## src/rtl/dfe_pkg.sv

```systemverilog
// dfe_pkg: shared CIC sizing constants and the interpolation-factor clamp.
package dfe_pkg;
    localparam int DATA_WIDTH = 16;
    localparam int N_STAGES = 3;
    localparam int K_MAX = 4;
    localparam int ACC_W = DATA_WIDTH + (N_STAGES - 1) * K_MAX;

    function automatic logic [4:0] clip_k(input logic [4:0] f, input int kmax);
        return (f > kmax) ? 5'(kmax) : f;
    endfunction
endpackage

```

## src/rtl/cic_integrator.sv

```systemverilog
// cic_integrator: registered wrap-around accumulator with synchronous clear.
module cic_integrator
    import dfe_pkg::*;
#(
    parameter int W = ACC_W
) (
    input  logic         CLK,
    input  logic         RST,
    input  logic         clr,
    input  logic [W-1:0] din,
    output logic [W-1:0] acc
);
    always_ff @(posedge CLK) acc <= (RST | clr) ? '0 : acc + din;
endmodule

```

## src/rtl/cic_interpolator.sv

```systemverilog
// cic_interpolator: N-stage CIC interpolator, R = 2^k, combs at the low rate,
// zero-stuffing upsample register, registered integrators, unity-gain output shift.
module cic_interpolator #(
    parameter int DATA_WIDTH = dfe_pkg::DATA_WIDTH,
    parameter int N_STAGES = dfe_pkg::N_STAGES,
    parameter int K_MAX = dfe_pkg::K_MAX
) (
    input  logic                  CLK,
    input  logic                  RST,
    input  logic [4:0]            Interpolation_Factor,
    input  logic                  in_valid,
    output logic                  in_ready,
    input  logic [DATA_WIDTH-1:0] data_in,
    output logic                  out_valid,
    output logic [DATA_WIDTH-1:0] data_out,
    output logic                  underrun
);
    localparam int AW = DATA_WIDTH + (N_STAGES - 1) * K_MAX;
    localparam int PW = K_MAX > 0 ? K_MAX : 1;
    logic [PW-1:0] phase, mask;
    logic [4:0] k_reg, k_eff, k_nxt;
    logic [AW-1:0] dly [N_STAGES];
    logic [AW-1:0] stg [N_STAGES+1];
    logic [AW-1:0] acc [N_STAGES+1];
    logic [AW-1:0] up_reg;
    logic signed [AW-1:0] shifted;
    logic [2:0] vcnt;
    logic clr;

    assign k_eff = dfe_pkg::clip_k(Interpolation_Factor, K_MAX);
    assign in_ready = phase == '0;
    assign underrun = in_ready & ~in_valid & ~RST;
    assign clr = in_ready & (k_eff != k_reg);
    assign k_nxt = in_ready ? k_eff : k_reg;
    assign mask = PW'((32'd1 << k_nxt) - 32'd1);
    assign shifted = $signed(acc[N_STAGES]) >>> (2 * k_reg);
    assign acc[0] = up_reg;

    // A factor change restarts the filter, so the comb history is ignored on that sample.
    always_comb begin
        stg[0] = in_valid ? AW'($signed(data_in)) : '0;
        for (int i = 0; i < N_STAGES; i++) stg[i+1] = stg[i] - (clr ? '0 : dly[i]);
    end

    always_ff @(posedge CLK) begin
        if (RST) begin
            phase <= '0;
            k_reg <= '0;
            up_reg <= '0;
            vcnt <= '0;
            out_valid <= 1'b0;
            data_out <= '0;
            for (int i = 0; i < N_STAGES; i++) dly[i] <= '0;
        end else begin
            if (in_ready) begin
                k_reg <= k_eff;
                for (int i = 0; i < N_STAGES; i++) dly[i] <= stg[i];
            end
            up_reg <= in_ready ? stg[N_STAGES] : '0;
            phase <= (phase + 1'b1) & mask;
            vcnt <= vcnt + {2'b0, ~vcnt[2]};
            out_valid <= vcnt[2];
            data_out <= shifted[DATA_WIDTH-1:0];
        end
    end

    for (genvar g = 0; g < N_STAGES; g++) begin : g_int
        cic_integrator #(.W(AW)) u_int (
            .CLK(CLK),
            .RST(RST),
            .clr(clr),
            .din(acc[g]),
            .acc(acc[g+1])
        );
    end
endmodule

```

## config.mk

```make
export PLATFORM = asap7
export DESIGN_NAME = cic_interpolator
export DESIGN_NICKNAME = d
export VERILOG_FILES = /design/src/rtl/dfe_pkg.sv /design/src/rtl/cic_integrator.sv /design/src/rtl/cic_interpolator.sv
export SDC_FILE = /design/constraint.sdc
export NUM_CORES = 1
export LEC_CHECK = 0
export ABC_AREA = 1
export BUFFER_PORTS_ARGS = -buffer_cell BUFx2_ASAP7_75t_R
export CORE_ASPECT_RATIO = 1.75
export CORE_MARGIN = 1
export CORE_UTILIZATION = 30
export CORNER = WC
export CTS_CLUSTER_SIZE = 14
export DETAILED_ROUTE_END_ITERATION = 6
export REMOVE_ABC_BUFFERS = 1
export SYNTH_ARGS = -nofsm -noshare
export SYNTH_HDL_FRONTEND = slang
export SYNTH_HIERARCHICAL = 1
export SYNTH_MINIMUM_KEEP_SIZE = 0
export SYNTH_SLANG_ARGS = --single-unit
```

## constraint.sdc

```tcl
# times in ps, capacitances in fF
create_clock -name CLK -period 1690 [get_ports CLK]
set_input_delay 338 -clock CLK [delete_from_list [all_inputs] [get_ports CLK]]
set_output_delay 338 -clock CLK [all_outputs]
set_load 0.5 [all_outputs]
```

==> out/qor.txt, run 1 <==
==========================================================================================
Outcome                                                                       finished, final reports clean
Final GP Congestion                                                                  0.575
HP Start                                                                        dly[0][32]
Inserted Diodes                                                                          0
TritonCTS clock tree                                                                 built
Share of async-settable or async-resettable flops after synthesis                       0%
Area share of the largest cell type after synthesis                                  18.7%
Nature of the critical path startpoint                                        primary input
Final WS setup                                                                      153 ps
Cells taking the most area after synthesis                                    DFFHQNx1_ASAP7_75t_R, AOI21x1_ASAP7_75t_R, OAI21x1_ASAP7_75t_R
DR pass1 iterations                                                                      4
Most used DFF post-synth                                                      DFFHQNx1_ASAP7_75t_R
Resized cells post-CTS                                                                   0
Detailed Route Iter0 Violations                                                        227
Fill cells                                                                            4599
Reg-to-reg startpoint                                                             k_reg[2]
DRC violation count after routing                                                        0
Die X-Extent                                                                       25.3 um
Ratio of cells with drive above 1 in the final layout                                24.8%
Via count of the first global-routing pass                                           18734
CP peak stage delay                                                                  86 ps
Relative max-transition margin                                                       23.4%
Count of antenna-violating nets left after detailed routing                              0
Post-CTS setup buffer count                                                              0
Area of the die                                                                  1080 um^2
Average wire per cell in the routed design                                         2.04 um
Max Clock Skew                                                                     11.4 ps
Max Transition Viols Final                                                               0
Share of synthesized cell area in full adder, half adder and majority cells          1.57%
Post-detail-place hpwl                                                             5090 um
Maximum number of pins on one net before global-route repair                            40
Synth Register Bits                                                                    182
Max FFs per register                                                                    72
Number of buffers added on ports                                                        42
Seq/Total Area, Yosys                                                                18.7%
Total global routing overflow                                                            0
Clock latency of the later-clocked register in the worst-skew pair                  123 ps
Global-route wire length before repair                                             9270 um
PwrDens                                                                       2480 nW/um^2
Peak fanout along the critical path                                                     24
Largest area contributor in the netlist                                       DFFHQNx1_ASAP7_75t_R
Transition time of the tightest slew-check pin                                      245 ps
Mapped Avg Cell Area                                                            0.111 um^2
Critical path capture point type                                                  register
Post-route clock period utilization                                                  91.0%
Layout area overhead                                                                 5.56%
Vias after detailed routing                                                          19147
Final number of hold-violating endpoints                                                 0
Post-cts hold buffer count                                                               0
Reg-to-reg endpoint                                                             up_reg[23]
Setup repair after global routing missed its margin                                  false
Top-level I/O count                                                                     43
Gr usage total                                                                       6.79%
Initial core utilization                                                             30.3%
Worst R2R Path Depth                                                                    34
Worst vdd rail ir drop                                                            0.832 mV
Hold-critical path depth                                                                 1
Pleak                                                                              3520 nW
Total number of yosys warnings                                                          36
Placement Setup Slack                                                              40.5 ps
Slack of the worst reg-to-reg path                                                  263 ps
Fin Setup TNS                                                                         0 ps
Final wirelength                                                                   5870 um
Tightest Hold Check Type                                                           reg2reg
Data arrival, critical path                                                        1621 ps
Post-synth design cell area                                                       285 um^2
Height of the die                                                                  42.7 um
Unique cell type count in the Yosys netlist                                             41
Row cnt                                                                                150
Slowest stage cell, crit path                                                 FAx1_ASAP7_75t_R
Compound-gate portion of the synthesized area                                        31.1%
Layout net count                                                                      2598
Post-synthesis simple-gate area fraction                                             31.0%
Post-detailed-route via-to-cell ratio                                                 6.66
CORE AREA                                                                         940 um^2
Clock sink total                                                                       182
Number of buffers added by the clock tree synthesis step                                17
Main combinational cell family by area after synthesis                        compound AO/OA/AOI/OAI gates
Xor and xnor area share after synthesis                                              7.98%
Maximum frequency from static timing analysis                                      651 MHz
Destination of the worst hold path                                              dly[0][32]
Clk root buf                                                                  BUFx8_ASAP7_75t_R
Maximum Capacitance Violations                                                           0
Clock slew at reported path FFs                                                      23 ps
Most frequent standard cell in the layout excluding fill and tap cells        INVx1_ASAP7_75t_R
Cell count after synthesis                                                            2559
Min cycle time layout                                                              1537 ps
Critical Path RT                                                                   1774 ps
Maximum level of the CTS H-tree                                                          4
Max clock buf depth                                                                      2
Commonest cells after routing, fill and taps aside                            INVx1_ASAP7_75t_R, AOI21x1_ASAP7_75t_R, NOR2x1_ASAP7_75t_R
Number of endpoints failing setup at the final stage                                     0
Critical path class                                                                 in2reg
==========================================================================================
## synthesized netlist by cell type (9+ instances only)
library cell,instances
AND3x1_ASAP7_75t_R,19
NOR2x2_ASAP7_75t_R,52
MAJx2_ASAP7_75t_R,17
NAND2x2_ASAP7_75t_R,39
AO21x1_ASAP7_75t_R,88
AND3x2_ASAP7_75t_R,9
XOR2x2_ASAP7_75t_R,83
NOR3x1_ASAP7_75t_R,14
NAND3x1_ASAP7_75t_R,57
XNOR2x2_ASAP7_75t_R,51
OA21x2_ASAP7_75t_R,91
OAI22x1_ASAP7_75t_R,24
AOI21x1_ASAP7_75t_R,287
OAI21x1_ASAP7_75t_R,239
BUFx2_ASAP7_75t_R,66
FAx1_ASAP7_75t_R,11
AO32x1_ASAP7_75t_R,22
NOR2x1_ASAP7_75t_R,277
OR3x1_ASAP7_75t_R,18
NAND2x1_ASAP7_75t_R,270
AO22x1_ASAP7_75t_R,13
INVx2_ASAP7_75t_R,72
DFFHQNx1_ASAP7_75t_R,182
INVx1_ASAP7_75t_R,398
AND2x2_ASAP7_75t_R,111
## final cells by class
| class | instances | area [um^2] | share of cell area, % |
|---|---|---|---|
| Clock buffer | 22 | 6.17 | 2.05 |
| Clock inverter | 10 | 2.00 | 0.665 |
| Inverter | 476 | 22.1 | 7.35 |
| Multi-Input combinational cell | 1829 | 204 | 67.9 |
| Sequential cell | 182 | 53.1 | 17.7 |
| Tap cell | 300 | 8.75 | 2.91 |
| Timing Repair Buffer | 57 | 4.34 | 1.45 |
## how the worst max path moves through the flow
stage / from / endpoint / slack, ps
floorplan: Interpolation_Factor[3] / up_reg[22] / -309
global placement: Interpolation_Factor[3] / up_reg[22] / 55
detailed placement: Interpolation_Factor[3] / up_reg[22] / 41
CTS: Interpolation_Factor[3] / up_reg[22] / 160
global route: Interpolation_Factor[3] / up_reg[22] / 96
finish: Interpolation_Factor[3] / up_reg[23] / 153
## metal layers
| layer | wire (um) | global-route usage [%] |
|---|---|---|
| M2 | 1780 | 10.8 |
| M3 | 3850 | 18.7 |
| M4 | 160 | 1.21 |
| M5 | 89 | 1.21 |
| M6 | 0 | 0 |
| M7 | 0 | 0 |
## critical path: cells and delay by family
family,cells,cell delay (ps)
compound gates,8,226
xor+xnor,1,75
fa+ha+maj,2,161
buf+inv,8,228
simple gates,17,560
## per-stage QoR
| stage | hold slack [ps] | utilization, % | instance area (um^2) | total power [mW] | instances |
|---|---|---|---|---|---|
| 2_1_floorplan | 75.5 | - | 279 | 0.588 | 2487 |
| 3_3_place_gp | 77.3 | 31.1 | 292 | 0.637 | 2844 |
| 3_5_place_dp | 79.8 | 31.1 | 292 | 0.639 | 2844 |
| 4_1_cts | 80.0 | 31.9 | 300 | 0.752 | 2876 |
| 5_1_grt | 81.8 | 31.9 | 300 | 0.780 | 2876 |
| 6_report | 79.6 | 31.9 | 300 | 0.746 | 2876 |
## logic make-up after synthesis
family / Yosys count
flip-flops: 182
XOR/XNOR: 141
buffers and inverters: 548
adder cells (fa/ha/maj): 28
AO/OA/AOI/OAI: 782
AND/OR/NAND/NOR: 878
## power breakdown
| group | internal, mW | leakage [nW] | total [mW] | switching (mW) |
|---|---|---|---|---|
| logic | 0.174 | 2890 | 0.478 | 0.301 |
| registers | 0.140 | 482 | 0.155 | 0.0150 |
| clock network | 0.0646 | 155 | 0.113 | 0.0481 |
No activity file was read; power rests on OpenSTA's default activity.
==> inputs of run 2 (changes only) <==
Settings changed: CTS_BUF_LIST from default to BUFx8_ASAP7_75t_R.
==> run 2 against run 1 <==
Against the previous run:
- via count decreased by 0.43%
- final cell count unchanged
- critical path depth unchanged
- clock-buffer cell count decreased by 2
- combinational power about the same
- wire length decreased by 0.20%
- hold slack about the same
- core utilization decreased by 0.27 points
- die area unchanged
- first-iteration DRC count decreased by 3.5%
- worst setup slack got worse by 13 ps
- critical endpoint unchanged
- largest cell class unchanged
- highest routed layer unchanged
==> out/qor.txt, run 2 (synthesis gave the netlist of run 1 again) <==
=====================================================================================
Final wirelength                                                              5860 um   -0.20%
Resized cells post-CTS                                                              0   unchanged
Detailed Route Iter0 Violations                                                   219   -3.5%
Post-route cell area                                                         298 um^2   -0.84%
Ratio of cells with drive above 1 in the final layout                           24.7%   -0.039 points
Inserted Diodes                                                                     0   unchanged
DRC violation count after routing                                                   0   unchanged
Number of endpoints failing setup at the final stage                                0   unchanged
Final number of hold-violating endpoints                                            0   unchanged
Reg-to-reg startpoint                                                        k_reg[2]
Switch share                                                                    50.4%   +1.6 points
Nature of the critical path startpoint                                   primary input
Share of total power in combinational logic                                     67.2%   +3.1 points
Gr usage total                                                                  6.79%   about the same
Min cycle time layout                                                         1550 ps   +13.1 ps
Area of the die                                                             1080 um^2   unchanged
Die X-Extent                                                                  25.3 um   unchanged
Pleak                                                                         3460 nW   -1.8%
Setup repair after global routing missed its margin                             false
Via count of the first global-routing pass                                      18724   -0.053%
Most frequent standard cell in the layout excluding fill and tap cells   INVx1_ASAP7_75t_R
Transition time of the tightest slew-check pin                                 251 ps   +5.45 ps
Initial core utilization                                                        30.3%   unchanged
Critical Path RT                                                              1761 ps   -13 ps
Internal                                                                     0.349 mW   -7.8%
Average wire per cell in the routed design                                    2.04 um   -0.20%
Critical path capture point type                                             register
Max Transition Viols Final                                                          0   unchanged
Clk root buf                                                             BUFx8_ASAP7_75t_R
Post-route clock period utilization                                             91.7%   +0.78 points
Clock latency of the later-clocked register in the worst-skew pair             104 ps   -18 ps
Total global routing overflow                                                       0   unchanged
Sw Pwr                                                                       0.358 mW   -1.5%
Global-route wire length before repair                                        9260 um   about the same
HP Start                                                                   dly[0][51]
Vias after detailed routing                                                     19065   -0.43%
Max Clock Skew                                                                9.05 ps   -2.31 ps
Peak fanout along the critical path                                                24   unchanged
Commonest cells after routing, fill and taps aside                       INVx1_ASAP7_75t_R, AOI21x1_ASAP7_75t_R, NOR2x1_ASAP7_75t_R
Clock slew at reported path FFs                                                 32 ps   +9 ps
Maximum frequency from static timing analysis                                 645 MHz   -0.85%
Row cnt                                                                           150   unchanged
Destination of the worst hold path                                         dly[0][51]
Data arrival, critical path                                                   1621 ps   about the same
Number of buffers added on ports                                                   42   unchanged
Worst vdd rail ir drop                                                       0.813 mV   -2.2%
Worst R2R Path Depth                                                               34   unchanged
Hold-critical path depth                                                            1   unchanged
Slack of the worst reg-to-reg path                                             258 ps   -5 ps
Post-detail-place hpwl                                                        5090 um   unchanged
Layout area overhead                                                            4.67%
Max FFs per register                                                               72   unchanged
Maximum number of pins on one net before global-route repair                       40   unchanged
Critical path class                                                            in2reg
Post-detailed-route via-to-cell ratio                                            6.63   -0.43%
TritonCTS clock tree                                                            built
Slowest stage cell, crit path                                            FAx1_ASAP7_75t_R
Max clock buf depth                                                                 2   unchanged
Outcome                                                                  finished, final reports clean
Maximum level of the CTS H-tree                                                     4   unchanged
Final GP Congestion                                                             0.575   unchanged
Post-layout utilization of the core                                             31.7%   -0.27 points
Worst hold-check slack                                                        79.6 ps   +0.00990 ps
Height of the die                                                             42.7 um   unchanged
Post-cts hold buffer count                                                          0   unchanged
Number of buffers added by the clock tree synthesis step                           17   unchanged
Maximum Capacitance Violations                                                      0   unchanged
Cell Area, Placed                                                            292 um^2   unchanged
Relative max-transition margin                                                  21.7%   -1.7 points
Part of the power in registers                                                  21.7%   +0.9 points
CORE AREA                                                                    940 um^2   unchanged
Clk network pwr share                                                           11.0%   -4.1 points
Count of antenna-violating nets left after detailed routing                         0   unchanged
Layout net count                                                                 2598   unchanged
Top-level I/O count                                                                43   unchanged
Post-CTS setup buffer count                                                         0   unchanged
CP peak stage delay                                                             86 ps   about the same
Clock sink total                                                                  182   unchanged
PwrDens                                                                  2390 nW/um^2   -3.9%
Power after layout                                                           0.711 mW   -4.7%
DR pass1 iterations                                                                 4   unchanged
Tightest Hold Check Type                                                      reg2reg
Reg-to-reg endpoint                                                        up_reg[23]
=====================================================================================
[run 2: changes by cell type in the layout (fill, tap and decap cells not counted), sizes merged]
cell  delta
BUF      -2
INV      +2
[run 2: power by group through the flow]
stage          Sequential, mW  Clock, mW  Combinational [mW]
2_1_floorplan           0.157          0               0.431
3_3_place_gp            0.159          0               0.478
3_5_place_dp            0.159          0               0.481
4_1_cts                 0.155     0.0804               0.481
5_1_grt                 0.156     0.0835               0.505
6_report                0.154     0.0784               0.478
[run 2: per-layer routing]
metal  vias to the layer above  share of wire, %  track usage (%)  wire, um
M1                        8143                 -                -         -
M2                       10527                30             10.8      1770
M3                         339                66             18.7      3850
M4                          56               2.7             1.23       156
M5                           0               1.5             1.22        90
M6                           0                 0                0         0
M7                           -                 0                0         0
[run 2: how the worst max path moves through the flow]
stage                                  startpoint    endpoint  slack [ps]  cells after the start
after floorplan           Interpolation_Factor[3]  up_reg[22]        -309                     35
after global placement    Interpolation_Factor[3]  up_reg[22]          55                     36
after detailed placement  Interpolation_Factor[3]  up_reg[22]          41                     36
after CTS                 Interpolation_Factor[3]  up_reg[22]         150                     36
after global routing      Interpolation_Factor[3]  up_reg[22]          86                     36
final                     Interpolation_Factor[3]  up_reg[23]         140                     36
[run 2: critical path: cells and delay by family]
family,cells,cell delay (ps)
compound gates,8,227
buf+inv,8,227
simple gates,17,560
fa+ha+maj,2,162
xor+xnor,1,75
[run 2: final cells by class]
cell class              count  area, um^2
flip-flops and latches    182        53.1
well taps                 300        8.75
clock buffers              20        3.50
repair buffers             57        4.34
fillers                  4609         643
inverters                 476        22.1
multi-input cells        1829         204
clock inverters            12        2.13
[run 2: per-stage QoR]
step / std cells / setup WS, ps / setup TNS, ps
6_report: 2876 / 140 / 0
5_1_grt: 2876 / 85.6 / 0
4_1_cts: 2876 / 150 / 0
3_5_place_dp: 2844 / 40.5 / 0
3_3_place_gp: 2844 / 54.8 / 0
2_1_floorplan: 2487 / -309 / -4415
